File: src/rtl/bcd_pkg.sv
// Shared types and constants for the serial packed-BCD add/subtract datapath.
package bcd_pkg;

  typedef logic [3:0] bcd_digit_t;

  localparam bcd_digit_t BCD_MAX = 4'd9;
  localparam bcd_digit_t BCD_ADJ = 4'd6;

  typedef enum logic [1:0] {
    IDLE = 2'd0,
    RUN  = 2'd1,
    DONE = 2'd2
  } bcd_state_t;

  function automatic logic bcd_bad(input bcd_digit_t x);
    return x > BCD_MAX;
  endfunction

endpackage

File: src/rtl/bcd_digit_cell.sv
// One decimal digit of add/subtract; subtract uses the nine's complement of b_d.
module bcd_digit_cell
  import bcd_pkg::*;
(
  input  logic [3:0] a_d,
  input  logic [3:0] b_d,
  input  logic       sub,
  input  logic       c_in,
  output logic [3:0] d,
  output logic       c_out,
  output logic       bad
);

  bcd_digit_t bd;
  logic [4:0] t;
  logic [4:0] t_adj;

  always_comb begin
    bd    = sub ? bcd_digit_t'(BCD_MAX - b_d) : b_d;
    t     = {1'b0, a_d} + {1'b0, bd} + {4'd0, c_in};
    t_adj = t + {1'b0, BCD_ADJ};
    if (t > {1'b0, BCD_MAX}) begin
      d     = t_adj[3:0];
      c_out = 1'b1;
    end else begin
      d     = t[3:0];
      c_out = 1'b0;
    end
    bad = bcd_bad(a_d) | bcd_bad(b_d);
  end

endmodule

File: src/rtl/bcd_serial_addsub.sv
// Multi-digit packed-BCD adder/subtractor, one digit per clock (LSD first)
// through a single shared digit cell, with valid/ready on both sides.
module bcd_serial_addsub
  import bcd_pkg::*;
#(
  parameter int unsigned DIGITS = 4
) (
  input  logic                  clk,
  input  logic                  rst,
  input  logic                  in_valid,
  output logic                  in_ready,
  input  logic [4*DIGITS-1:0]   a,
  input  logic [4*DIGITS-1:0]   b,
  input  logic                  sub,
  input  logic                  cin,
  output logic                  out_valid,
  input  logic                  out_ready,
  output logic [4*DIGITS-1:0]   sum,
  output logic                  cout,
  output logic                  err
);

  localparam int unsigned W  = 4 * DIGITS;
  localparam int unsigned CW = (DIGITS > 1) ? $clog2(DIGITS) : 1;

  bcd_state_t    state_q, state_d;
  logic [CW-1:0] cnt_q, cnt_d;
  logic [W-1:0]  a_sh_q, a_sh_d;
  logic [W-1:0]  b_sh_q, b_sh_d;
  logic          sub_q, sub_d;
  logic          carry_q, carry_d;
  logic [W-1:0]  sum_q, sum_d;
  logic          cout_q, cout_d;
  logic          err_q, err_d;
  logic          out_valid_q, out_valid_d;
  logic          in_ready_q, in_ready_d;

  logic [3:0]    cell_d;
  logic          cell_c;
  logic          cell_bad;
  logic          any_bad;

  // Operands shift right each RUN cycle, so the active digit is always [3:0].
  bcd_digit_cell u_cell (
    .a_d   (a_sh_q[3:0]),
    .b_d   (b_sh_q[3:0]),
    .sub   (sub_q),
    .c_in  (carry_q),
    .d     (cell_d),
    .c_out (cell_c),
    .bad   (cell_bad)
  );

  always_comb begin
    any_bad = 1'b0;
    for (int unsigned i = 0; i < DIGITS; i++) begin
      any_bad = any_bad | bcd_bad(a[4*i +: 4]) | bcd_bad(b[4*i +: 4]);
    end
  end

  always_comb begin
    state_d     = state_q;
    cnt_d       = cnt_q;
    a_sh_d      = a_sh_q;
    b_sh_d      = b_sh_q;
    sub_d       = sub_q;
    carry_d     = carry_q;
    sum_d       = sum_q;
    cout_d      = cout_q;
    err_d       = err_q;
    out_valid_d = out_valid_q;
    in_ready_d  = in_ready_q;

    case (state_q)
      IDLE: begin
        if (in_valid && in_ready_q) begin
          a_sh_d     = a;
          b_sh_d     = b;
          sub_d      = sub;
          carry_d    = sub ? ~cin : cin;
          err_d      = any_bad;
          cnt_d      = '0;
          in_ready_d = 1'b0;
          state_d    = RUN;
        end
      end
      RUN: begin
        for (int unsigned i = 0; i < DIGITS; i++) begin
          if (cnt_q == CW'(i)) sum_d[4*i +: 4] = cell_d;
        end
        a_sh_d  = a_sh_q >> 4;
        b_sh_d  = b_sh_q >> 4;
        carry_d = cell_c;
        err_d   = err_q | cell_bad;
        if (cnt_q == CW'(DIGITS - 1)) begin
          cout_d      = cell_c;
          out_valid_d = 1'b1;
          cnt_d       = '0;
          state_d     = DONE;
        end else begin
          cnt_d = cnt_q + CW'(1);
        end
      end
      DONE: begin
        if (out_ready) begin
          out_valid_d = 1'b0;
          in_ready_d  = 1'b1;
          state_d     = IDLE;
        end
      end
      default: begin
        out_valid_d = 1'b0;
        in_ready_d  = 1'b1;
        cnt_d       = '0;
        state_d     = IDLE;
      end
    endcase
  end

  always_ff @(posedge clk or posedge rst) begin
    if (rst) begin
      state_q     <= IDLE;
      cnt_q       <= '0;
      a_sh_q      <= '0;
      b_sh_q      <= '0;
      sub_q       <= 1'b0;
      carry_q     <= 1'b0;
      sum_q       <= '0;
      cout_q      <= 1'b0;
      err_q       <= 1'b0;
      out_valid_q <= 1'b0;
      in_ready_q  <= 1'b1;
    end else begin
      state_q     <= state_d;
      cnt_q       <= cnt_d;
      a_sh_q      <= a_sh_d;
      b_sh_q      <= b_sh_d;
      sub_q       <= sub_d;
      carry_q     <= carry_d;
      sum_q       <= sum_d;
      cout_q      <= cout_d;
      err_q       <= err_d;
      out_valid_q <= out_valid_d;
      in_ready_q  <= in_ready_d;
    end
  end

  assign in_ready  = in_ready_q;
  assign out_valid = out_valid_q;
  assign sum       = sum_q;
  assign cout      = cout_q;
  assign err       = err_q;

endmodule

File: config.mk
export PLATFORM = asap7
export DESIGN_NAME = bcd_serial_addsub
export DESIGN_NICKNAME = d
export VERILOG_FILES = /design/src/rtl/bcd_pkg.sv /design/src/rtl/bcd_digit_cell.sv /design/src/rtl/bcd_serial_addsub.sv
export SDC_FILE = /design/constraint.sdc
export NUM_CORES = 1
export LEC_CHECK = 0
export BUFFER_PORTS_ARGS = -buffer_cell BUFx3_ASAP7_75t_R
export CORE_AREA = 1 1 11 13.7
export CORNER = BC
export CTS_CLUSTER_DIAMETER = 15
export DETAILED_ROUTE_END_ITERATION = 8
export DIE_AREA = 0 0 12 14.7
export PLACE_DENSITY = 0.7
export SYNTH_ARGS = -nofsm -noshare
export SYNTH_HDL_FRONTEND = slang
export SYNTH_HIERARCHICAL = 1
export SYNTH_MINIMUM_KEEP_SIZE = 0
export SYNTH_SLANG_ARGS = --single-unit
File: constraint.sdc
# times in ps, capacitances in fF
create_clock -name clk -period 480 [get_ports clk]
set_input_delay 48 -clock clk [delete_from_list [all_inputs] [get_ports clk]]
set_output_delay 48 -clock clk [all_outputs]
set_load 1 [all_outputs]
; ---- Word-level counts from Yosys, hierarchy flattened
; Cells that the tools add are included.
[word_totals]
romBits = 0
input_bits = 38
mem_count = 0
reg_bits = 58
latch_bits = 0
wordCells = 90
ram_bits = 0
out_inout_bits = 20
[op_classes]
n_mux = 25
multipliers = 0
n_div = 0
bitwise = 13
addsub = 5
order_cmp = 11
eq_ne = 8
shifts = 0
n_reduce_logical = 14
[ops]
columns = op, n
row1 = one-hot mux 16 bit (2 select lines), 2
row2 = "> comparator 4 bit, second input constant", 10
row3 = 2-to-1 mux 16 bit, 2
row4 = AND reduction 2 bit, 7
row5 = one-hot mux 2 bit (3 select lines), 2
row6 = 2-to-1 mux 2 bit, 5
row7 = bitwise OR 1 bit, 9
row8 = AND reduction 3 bit, 3
row9 = 2-to-1 mux 1 bit, 8
row10 = 2-to-1 mux 4 bit, 2
row11 = "equality test 2 bit, second input constant", 3
row12 = "inequality test 2 bit, second input constant", 3
row13 = one-hot mux 1 bit (3 select lines), 2
row14 = adder 4 x 4 -> 5 bit, 1
row15 = adder 5 x 1 -> 5 bit, 1
row16 = "> comparator 5 x 4 -> 1 bit, second input constant", 1
row17 = "adder 4 x 3 -> 4 bit, second input constant", 1
row18 = "equality test 2 x 1 -> 1 bit, second input constant", 2
row19 = logical NOT 2 bit, 2
row20 = inverter 1 bit, 4
row21 = one-hot mux 1 bit (2 select lines), 2
row22 = "subtractor 4 bit, first input constant", 1
row23 = "adder 2 x 1 -> 2 bit, second input constant", 1
row24 = nonzero test 2 bit, 1
row25 = logical AND 1 bit, 1

; ---- Depth between registers and ports, before layout
; Gate-level depths: netlist (run 1).
[depth]
word_depth = 10
ltp_mapped = 14

; ---- Modules after synthesis
; The synthesis (run 1) kept the hierarchy.
[by_module_without_submodules]
columns = mod, area_each_um2, instances, cells_per_inst
row1 = bcd_serial_addsub, 44.454, 1, 323
row2 = bcd_digit_cell, 4.199, 1, 38

; ---- Least setup slack after synthesis (run 1)
; Ideal clock, no wire load.
[synth_timing]
path_type = flip-flop to flip-flop
from = register sub_q
to = register sum_q[15], in the netlist sum[15]
t_required_ps = 465.3
setup_slack_ps = 148.2
path_buffers = 0
path_stages_with_launch = 15
setup_time_ps = 14.7
arrival_ps = 317.2
path_cell_list = DFFASRHQNx1 -> INVx1 -> XOR2x2 -> FAx1 -> INVx1 -> AND2x2 -> MAJx2 -> OAI22x1 -> AO21x1 -> FAx1 -> INVx1 -> AND2x2 -> AO21x2 -> OR3x1 -> OA21x2
[synth_via]
elab_chain_len = 5
word_cells_on_any_way = 6
classes_between = 3 x add/sub / 1 x order compare / 2 x mux
[synth_rtl]
columns = item, line
row1 = from (decl), bcd_serial_addsub.sv:30  ; logic sub_q, sub_d;
row2 = from (signal assigned), bcd_serial_addsub.sv:138  ; sub_q <= sub_d;
row3 = 2-to-1 mux 4 bit *, bcd_digit_cell.sv:19  ; bd = sub ? bcd_digit_t'(BCD_MAX - b_d) : b_d;
row4 = adder 4 x 4 -> 5 bit *, bcd_digit_cell.sv:20  ; t = {1'b0, a_d} + {1'b0, bd} + {4'd0, c_in};
row5 = adder 5 x 1 -> 5 bit *, bcd_digit_cell.sv:20
row6 = adder 4 x 3 -> 4 bit / > comparator 5 x 4 -> 1 bit (equally long branches), "bcd_digit_cell.sv:21, bcd_digit_cell.sv:22"
row7 = 2-to-1 mux 4 bit *, bcd_digit_cell.sv:22  ; if (t > {1'b0, BCD_MAX}) begin
row8 = via cell_d[3], bcd_serial_addsub.sv:38  ; logic [3:0] cell_d;
row9 = to (signal assigned), bcd_serial_addsub.sv:140  ; sum_q <= sum_d;
row10 = to (decl), bcd_serial_addsub.sv:32  ; logic [W-1:0] sum_q, sum_d;
; The timed path passes the listed nets; every way through them passes the cells marked *.
; A chain may end at the register's enable or synchronous reset.

; ---- Final worst setup path (run 1)
[layout_timing]
from = register sub_q
to = register sum_q[13], in the netlist sum[13]
; The elaborated chain is that of the path after synthesis.

==> impl_metrics.tcl, run 1 <==
set metrics [dict create \
    r2r-start "sub_q$_DFFE_PP0P_" \
    dp_hpwl_um 675 \
    port_buffers 57 \
    io_pins 58 \
    nets 506 \
    synth-compound-area-share 0.277 \
    finClkSkew_ps 2.51 \
    synthAdderAreaFrac 0.0153 \
    drt_first_pass_iters 3 \
    cts_resized 0 \
    hp-class "in -> reg" \
    cp.required_ps 512 \
    post-route-util 0.478 \
    cts_made_buffers 9 \
    topRoutingLayerUsed "M5" \
    crit_path_max_fanout 5 \
    finalSetupTns_ps 0 \
    gp_congestion 0.530 \
    synth_most_common_cell "INVx1" \
    netlist_top_cells_count "INVx1 (66), AO21x1 (58), DFFASRHQNx1 (58)" \
    layout-drive-gt1-share 0.318 \
    slew_violations 0 \
    fin_crit_sh 0.739 \
    route.m4.wl_um 92 \
    seq_area_um2 22.0 \
    synthToLayoutAreaGrowth_pct 21.2 \
    grt_overflow_total 0 \
    cts_hold_buf 0 \
    yosysSeqAreaShare 0.452 \
    cts.reportedPaths.clkPinSlew_ps 15 \
    ys_dominant_reg_cell "DFFASRHQNx1" \
    placedInstanceArea_um2 56.9 \
    leakage_nw 27.9 \
    rsz0062_at_grt "false" \
    r2r_slack_ps 125 \
    diodes 0 \
    core_area_um2 123 \
    cts_max_level 3 \
    cp-endpoint "sum[13]$_DFFE_PP0P_" \
    post-route-worst-setup-slack_ps 125 \
    drc 0 \
    syn_inst 361 \
    yosysTopAreaCellShare 0.452 \
    start_util 0.394 \
    ant_nets 0 \
    synth_area_leaders "DFFASRHQNx1 (45%), OA21x2 (11%), AO21x1 (10%), INVx1 (5.9%), AND3x1 (4.7%)" \
    dieArea_um2 176 \
    grt_max_degree 59 \
    drt_iter0_drc 101 \
    pre_cts_ws_ps 126 \
    p_per_area_nw_per_um2 21200 \
    path_class "reg -> reg" \
    clock_latency_ps 45 \
    root_buffer "BUFx4" \
    avgSynthCellArea_um2 0.135 \
    nFillCells 651 \
    r2r_cells 14 \
    fin_area_um2 59.0 \
    multi_input_area_um2 21.5 \
    wl_per_cell_um 1.67 \
    synth_comb_area_leader "compound AO/OA/AOI/OAI gates" \
    crit_start "sub_q$_DFFE_PP0P_" \
    drt-m2-wl_um 353 \
    period_minus_slack_ps 355 \
    vias 3435 \
    tightest_slew_ps 182 \
    cts_tree "done" \
    yosys_warnings 33 \
    grt_first_pass_wirelength_um 1550 \
    synth-xor-area-share 0.0204 \
    timing.rr.end "sum[13]$_DFFE_PP0P_" \
    setup_viol 0 \
    synth.distinct_cells 34 \
    maxClockFrequency_mhz 2820 \
    die_y_um 14.7 \
    drt-total-wl_um 937 \
    netlist_area_um2 48.7 \
    synthSimpleGateAreaFrac 0.129 \
    dieWidth_um 12 \
    ys_ff_latch 58 \
    cp-end-kind "flip-flop" \
    synth.largest_area_cell "DFFASRHQNx1" \
    cts_sinks 58 \
    max_slew_margin 0.431 \
    grt_pass1_vias 3291 \
    cts_buffer_depth 2 \
    cts_setup_buffers 0 \
    outcome "finished, final reports clean" \
    route.m3.wl_um 465 \
    ir_worst_vdd_mv 8.07 \
    grt_usage 0.0671 \
    ys_async_sr_fraction 1.00 \
    cp.arrival_ps 387 \
    cap_violations 0 \
    hold_violations 0 \
    rows 46 \
    via_per_inst 6.13 \
    setup.worst_path.start_class "flip-flop" \
]
cells by family (layout without fill, tap and decap cells):
| family | count (synthesis) | count (layout) |
|---|---|---|
| AND/OR/NAND/NOR | 68 | 68 |
| flip-flops | 58 | 58 |
| XOR/XNOR | 6 | 6 |
| buffers and inverters | 91 | 141 |
| other | 1 | 58 |
| adder cells (fa/ha/maj) | 4 | 4 |
| AO/OA/AOI/OAI | 133 | 133 |
worst min-delay path by stage:
stage / startpoint / end / slack (ps) / cells after the start
detailed placement: err$_DFFE_PP0P_ / err$_DFFE_PP0P_ / 40 / 1
CTS: b[12] / b_sh_q[12]$_DFFE_PP0P_ / 11 / 2
finish: a[12] / a_sh_q[12]$_DFFE_PP0P_ / 12 / 2
global placement: err$_DFFE_PP0P_ / err$_DFFE_PP0P_ / 39 / 1
floorplan: err$_DFFE_PP0P_ / err$_DFFE_PP0P_ / 37 / 1
global route: b[12] / b_sh_q[12]$_DFFE_PP0P_ / 9 / 2
layer usage:
metal  global-route usage  vias to the layer above
M4                 0.0214                       29
M6                      0                        0
M3                  0.137                      188
M2                  0.147                     1887
M5                 0.0225                        0
M1                      -                     1331
M7                      0                        -
layout by cell type, fill, tap and decap left out, types with 2 or more instances in the layout:
cell type	instances
XOR2x2	4
AOI22x1	2
BUFx12	4
AND3x1	26
NAND2x2	2
OAI21x1	6
INVx1	66
NAND2x1	15
XNOR2x1	2
AO22x1	4
AND2x2	3
DFFASRHQNx1	58
OR2x2	2
OR3x1	8
BUFx4	9
TIEHIx1	58
OR4x1	5
AO21x2	2
FAx1	3
BUFx3	59
AO22x2	6
OA21x2	51
OAI22x1	2
AO21x1	58
NOR2x1	3
stage by stage:
stage | hold slack (ps) | total power, mW | std cells
2_1_floorplan | 37.1 | 0.995 | 418
3_3_place_gp | 38.7 | 1.07 | 546
3_5_place_dp | 39.6 | 1.08 | 546
4_1_cts | 10.9 | 1.26 | 560
5_1_grt | 9.40 | 1.30 | 560
6_report | 11.6 | 1.25 | 560
cell type report:
type | instances | area share
tie cells | 58 | 0.0430
inverters | 68 | 0.0514
repair buffers | 59 | 0.0875
flip-flops and latches | 58 | 0.373
clock buffers | 14 | 0.0344
well taps | 92 | 0.0455
multi-input cells | 211 | 0.365
state kept, by name, indices dropped and copies added (netlist names):
register / cells
sum: 16
sub_q: 1
b_sh_q: 16
state_q: 2
cout: 1
cnt_q: 2
in_ready: 1
carry_q: 1
a_sh_q: 16
out_valid: 1
err: 1
critical path, cell delays in order (launching register included):
cell and delay [ps]:
DFFASRHQNx1 39, INVx1 19, XOR2x2 27, FAx1 19, INVx1 18, AND2x2 19, MAJx2 20, OAI22x1 10
AO21x1 17, FAx1 65, OR3x1 32, INVx1 7, AO21x1 18, OR3x1 14, OA21x2 16
where the power goes:
| part | internal [mW] | leakage, nW | switching [mW] |
|---|---|---|---|
| Sequential | 0.301 | 6.76 | 0.0420 |
| Clock | 0.110 | 1.75 | 0.0635 |
| Combinational | 0.358 | 19.4 | 0.373 |
| Total | 0.769 | 27.9 | 0.478 |
Note: power is estimated with default switching activity, not from simulation.
==> run 2: changes to the inputs <==
==> constraint.sdc (replaced) <==
# times in ps, capacitances in fF
create_clock -name clk -period 360 [get_ports clk]
set_input_delay 36 -clock clk [delete_from_list [all_inputs] [get_ports clk]]
set_output_delay 36 -clock clk [all_outputs]
set_load 1 [all_outputs]
==> run 2 against run 1 <==
Net effect: critical path depth grew 1; non-clock buffer count is 13 higher; combinational power rose by 38%; wire length up 3.0%; first-iteration DRC count shrank 20%; clock power up 18%; global-route usage increased by 0.23 points; critical endpoint unchanged; largest power group unchanged.
==> impl_metrics.tcl, run 2 (synthesized netlist as in run 1, its figures left out) <==
set metrics [dict create \
    outcome "finished, final reports clean" \
    final_common_cell "INVx1" \
    rsz0062_at_grt "false" \
    timing.rr.end "sum[13]$_DFFE_PP0P_" \
    r2r_cells 15 \
    power_frac_seq 0.272 \
    hold_violations 0 \
    drt_first_pass_iters 4 \
    cp.arrival_ps 384 \
    cts_made_buffers 9 \
    drt_iter0_drc 81 \
    dieArea_um2 176 \
    route.m3.wl_um 494 \
    max_slew_margin 0.568 \
    p_clk_frac 0.123 \
    leakage_nw 28.5 \
    layout-drive-gt1-share 0.340 \
    setup.worst_path.start_class "flip-flop" \
    crit_path_top_delay_cell "FAx1" \
    cts_tree "done" \
    port_buffers 57 \
    finClkSkew_ps 2.44 \
    r2r-start "sub_q$_DFFE_PP0P_" \
    grt_overflow_total 0 \
    crit_path_max_fanout 5 \
    path_class "reg -> reg" \
    clock_latency_ps 46 \
    switchingPower_uw 656 \
    nets 519 \
    cts.reportedPaths.clkPinSlew_ps 16 \
    fin_crit_sh 0.978 \
    synthToLayoutAreaGrowth_pct 22.9 \
    maxClockFrequency_mhz 2840 \
    dp_hpwl_um 704 \
    drt-total-wl_um 965 \
    ir_worst_vdd_mv 8.67 \
    diodes 0 \
    grt_max_degree 35 \
    cts_sinks 58 \
    cp-end-kind "flip-flop" \
    route.m4.wl_um 85 \
    power.total_mw 1.67 \
    critPathMaxStageDelay_ps 53 \
    cts_resized 0 \
    cp.required_ps 392 \
    vias 3503 \
    hp-class "in -> reg" \
    power_frac_comb 0.605 \
    nFillCells 649 \
    layout_common_cells "INVx1 (66), BUFx3 (64), AO21x1 (58), DFFASRHQNx1 (58), TIEHIx1 (58)" \
    grt_usage 0.0694 \
    cap_violations 0 \
    via_per_inst 6.09 \
    grt_first_pass_wirelength_um 1590 \
    die_y_um 14.7 \
    core_area_um2 123 \
    setup_viol 0 \
    cp-endpoint "sum[13]$_DFFE_PP0P_" \
    crit_start "sub_q$_DFFE_PP0P_" \
    period_minus_slack_ps 352 \
    r2r_slack_ps 8 \
    p_sw_frac 0.394 \
    drt-m2-wl_um 358 \
    cpMostUsedCell "INVx1" \
    drc 0 \
    p_int_mw 1.01 \
    wl_per_cell_um 1.68 \
    rows 46 \
    grt_pass1_vias 3394 \
    tightest_slew_ps 138 \
    gp_congestion 0.533 \
    root_buffer "BUFx4" \
    hold_slack_ps 10.5 \
    start_util 0.394 \
    cts_max_level 3 \
    p_per_area_nw_per_um2 27900 \
    ant_nets 0 \
    finalSetupTns_ps 0 \
    cts_buffer_depth 2 \
    crit_path_cell_trace "INVx1, XOR2x2, FAx1, INVx1, AND2x2, MAJx2, OAI22x1, AO21x1, FAx1, BUFx3, OR3x1, INVx1, AO21x1, OR3x1, OA21x2" \
    slew_violations 0 \
    dieWidth_um 12 \
    topRoutingLayerUsed "M5" \
    io_pins 58 \
]
-- run 2: layout make-up --
class,instances,area (um^2),share of cell area
flip-flops and latches,58,22.0,0.368
multi-input cells,211,21.5,0.360
repair buffers,72,6.18,0.103
inverters,68,3.03,0.0507
well taps,92,2.68,0.0449
tie cells,58,2.54,0.0424
clock buffers,13,1.57,0.0263
clock inverters,3,0.248,0.00415
-- run 2: stage by stage --
step	cells	utilization	worst slack [ps]	area [um^2]
CTS	572	0.483	7.24	59.5
finish	575	0.484	7.99	59.8
global route	575	0.484	0.362	59.8
floorplan	418	-	28.2	51.1
detailed placement	550	0.464	9.42	57.3
global placement	550	0.464	18.3	57.3
-- run 2: worst min path at each step --
stage	start	end	slack [ps]	depth (start not counted)
floorplan	err$_DFFE_PP0P_	err$_DFFE_PP0P_	37	1
global placement	err$_DFFE_PP0P_	err$_DFFE_PP0P_	39	1
detailed placement	err$_DFFE_PP0P_	err$_DFFE_PP0P_	39	1
CTS	a[14]	a_sh_q[14]$_DFFE_PP0P_	0.04	2
global route	b[12]	b_sh_q[12]$_DFFE_PP0P_	8	3
finish	b[12]	b_sh_q[12]$_DFFE_PP0P_	10	3
-- run 2: what timing repair did --
action,4_1_cts,5_1_grt
setup buffers,0,1
hold endpoints to repair,6,2
endpoints found under the setup margin,0,2
hold buffers,6,2
-- run 2: per-layer routing --
layer  global-route usage  vias up
M1                      -     1360
M2                  0.149     1932
M3                  0.143      179
M4                 0.0225       32
M5                 0.0246        0
M6                      0        0
M7                      0        -
-- run 2: critical path, delay by kind of cell, from the launching register on --
family / cells / cell delay, ps
simple gates: 3 / 52
fa+ha+maj: 3 / 86
compound gates: 4 / 63
buf+inv: 4 / 66
xor+xnor: 1 / 30
flops: 1 / 40
-- run 2: power by group through the flow --
| stage | Combinational [mW] | Clock [mW] | Sequential, mW |
|---|---|---|---|
| floorplan | 0.876 | 0 | 0.451 |
| global placement | 0.980 | 0 | 0.460 |
| detailed placement | 0.994 | 0 | 0.462 |
| CTS | 0.998 | 0.207 | 0.456 |
| global route | 1.06 | 0.215 | 0.460 |
| finish | 1.01 | 0.205 | 0.454 |
==> run 3: changes to the inputs <==
--- a/config.mk
+++ b/config.mk
@@ -6,12 +6,14 @@
 export NUM_CORES = 1
 export LEC_CHECK = 0
 export BUFFER_PORTS_ARGS = -buffer_cell BUFx3_ASAP7_75t_R
-export CORE_AREA = 1 1 11 13.7
+export CELL_PAD_IN_SITES_DETAIL_PLACEMENT = 1
+export CELL_PAD_IN_SITES_GLOBAL_PLACEMENT = 2
+export CORE_AREA = 1 1 11.3 14
 export CORNER = BC
 export CTS_CLUSTER_DIAMETER = 15
 export DETAILED_ROUTE_END_ITERATION = 8
-export DIE_AREA = 0 0 12 14.7
-export PLACE_DENSITY = 0.7
+export DIE_AREA = 0 0 12.3 15
+export PLACE_DENSITY = 0.9
 export SYNTH_ARGS = -nofsm -noshare
 export SYNTH_HDL_FRONTEND = slang
 export SYNTH_HIERARCHICAL = 1
==> run 3 against run 2 <==
Net effect: power up 2.6%; register-to-register slack better by 2 ps; global-route usage up 0.074 points; worst hold slack worse by 2.7 ps; largest power group unchanged; combinational power about the same; maximum frequency up 0.67%; clock power up 13%; flip-flop and latch count unchanged; non-clock buffer count unchanged; wire length up 7.7%.
==> impl_metrics.tcl, run 3 (synthesized netlist as in run 1, its figures left out) <==
set metrics [dict create \
    grt_usage 0.0702 \
    cp_top_family "adder cells" \
    dieWidth_um 12.3 \
    die_y_um 15 \
    wl_per_cell_um 1.80 \
    layout-drive-gt1-share 0.338 \
    drt-total-wl_um 1040 \
    route.m4.wl_um 84 \
    final_common_cell "INVx1" \
    route.m3.wl_um 549 \
    crit_path_top_delay_cell "FAx1" \
    cp-end-kind "flip-flop" \
    synthToLayoutAreaGrowth_pct 23.4 \
    path_buf_inv 4 \
    r2r_slack_ps 10 \
    core_area_um2 130 \
    slew_violations 0 \
    critPathMaxStageDelay_ps 52 \
    multi_input_area_um2 21.5 \
    io_pins 58 \
    crit_path_max_fanout 5 \
    drt-m2-wl_um 373 \
    power.total_mw 1.71 \
    start_util 0.374 \
    setup_viol 0 \
    layout_common_cells "INVx1 (66), BUFx3 (64), AO21x1 (58), DFFASRHQNx1 (58), TIEHIx1 (58)" \
    cts_made_buffers 9 \
    rsz0062_at_grt "false" \
    grt_overflow_total 0 \
    r2r_cells 15 \
    cp.arrival_ps 382 \
    fin_crit_sh 0.971 \
    post-route-util 0.461 \
    via_per_inst 6.16 \
    hold_violations 0 \
    setup.worst_path.start_class "flip-flop" \
    r2r-start "sub_q$_DFFE_PP0P_" \
    cts_max_level 3 \
    ant_nets 0 \
    vias 3547 \
    dp_hpwl_um 747 \
    tightest_slew_ps 110 \
    rows 47 \
    p_per_area_nw_per_um2 28500 \
    cts.reportedPaths.clkPinSlew_ps 14 \
    cts_resized 0 \
    cap_violations 0 \
    grt_first_pass_wirelength_um 1660 \
    diodes 0 \
    leakage_nw 28.7 \
    finClkSkew_ps 2.32 \
    cts_buffer_depth 2 \
    outcome "finished, final reports clean" \
    gp_congestion 0.535 \
    clock_latency_ps 45 \
    dieArea_um2 185 \
    crit_path_cell_trace "INVx1, XOR2x2, FAx1, INVx1, AND2x2, MAJx2, OAI22x1, AO21x1, FAx1, BUFx3, OR3x1, INVx1, AO21x1, OR3x1, OA21x2" \
    path_class "reg -> reg" \
    max_slew_margin 0.656 \
    port_buffers 57 \
    finalSetupTns_ps 0 \
    cts_sinks 58 \
    root_buffer "BUFx4" \
    drc 0 \
    cts_tree "done" \
    cp.required_ps 392 \
    cpMostUsedCell "INVx1" \
    grt_pass1_vias 3453 \
    maxClockFrequency_mhz 2860 \
    grt_max_degree 50 \
    ir_worst_vdd_mv 9.59 \
    timing.rr.end "sum[13]$_DFFE_PP0P_" \
    seq_area_um2 22.0 \
    nets 519 \
    hp-class "in -> async" \
    nFillCells 876 \
    period_minus_slack_ps 350 \
    drt_first_pass_iters 3 \
    drt_iter0_drc 88 \
]
[run 3: changes by cell type in the layout (fill, tap and decap cells not counted), sizes merged]
| cell | change |
|---|---|
| BUF | +2 |
| INV | -3 |
[run 3: what timing repair did]
item | in CTS | in global routing
setup endpoints to repair | 0 | 2
hold buffers | 2 | 6
hold endpoints to repair | 2 | 6
setup buffers | 0 | 2
[run 3: worst max-delay path by stage]
stage | startpoint | endpoint | slack [ps] | cells past startpoint
finish | sub_q$_DFFE_PP0P_ | sum[13]$_DFFE_PP0P_ | 10 | 15
global placement | sub_q$_DFFE_PP0P_ | sum[13]$_DFFE_PP0P_ | 18 | 14
CTS | sub_q$_DFFE_PP0P_ | sum[15]$_DFFE_PP0P_ | 3 | 14
floorplan | sub_q$_DFFE_PP0P_ | sum[15]$_DFFE_PP0P_ | 28 | 14
global route | sub_q$_DFFE_PP0P_ | sum[13]$_DFFE_PP0P_ | 0.03 | 15
detailed placement | sub_q$_DFFE_PP0P_ | sum[15]$_DFFE_PP0P_ | 6 | 14
[run 3: where the power goes]
group / internal, mW / leakage (nW) / switching, mW
Combinational: 0.512 / 20.2 / 0.513
Sequential: 0.401 / 6.76 / 0.0547
Clock: 0.143 / 1.72 / 0.0873
[run 3: cell type report]
class / count / area share
Clock buffer: 15 / 0.0340
Tie cell: 58 / 0.0422
Multi-Input combinational cell: 211 / 0.359
Timing Repair Buffer: 72 / 0.103
Sequential cell: 58 / 0.366
Tap cell: 94 / 0.0456
Inverter: 68 / 0.0505
[run 3: metrics by stage]
stage,instances,instance area (um^2),hold slack [ps],worst slack [ps]
6_report,576,60.1,7.78,10.3
5_1_grt,576,60.1,8.98,0.0251
4_1_cts,568,59.4,0.0893,3.08
3_5_place_dp,551,57.3,41.3,5.75
3_3_place_gp,551,57.3,40.9,18.1
2_1_floorplan,418,51.1,37.1,28.2
[run 3: layer usage]
| layer | GRT usage | share of wire |
|---|---|---|
| M7 | 0 | 0 |
| M3 | 0.148 | 0.53 |
| M2 | 0.145 | 0.36 |
| M4 | 0.0250 | 0.081 |
| M6 | 0 | 0 |
| M5 | 0.0233 | 0.030 |
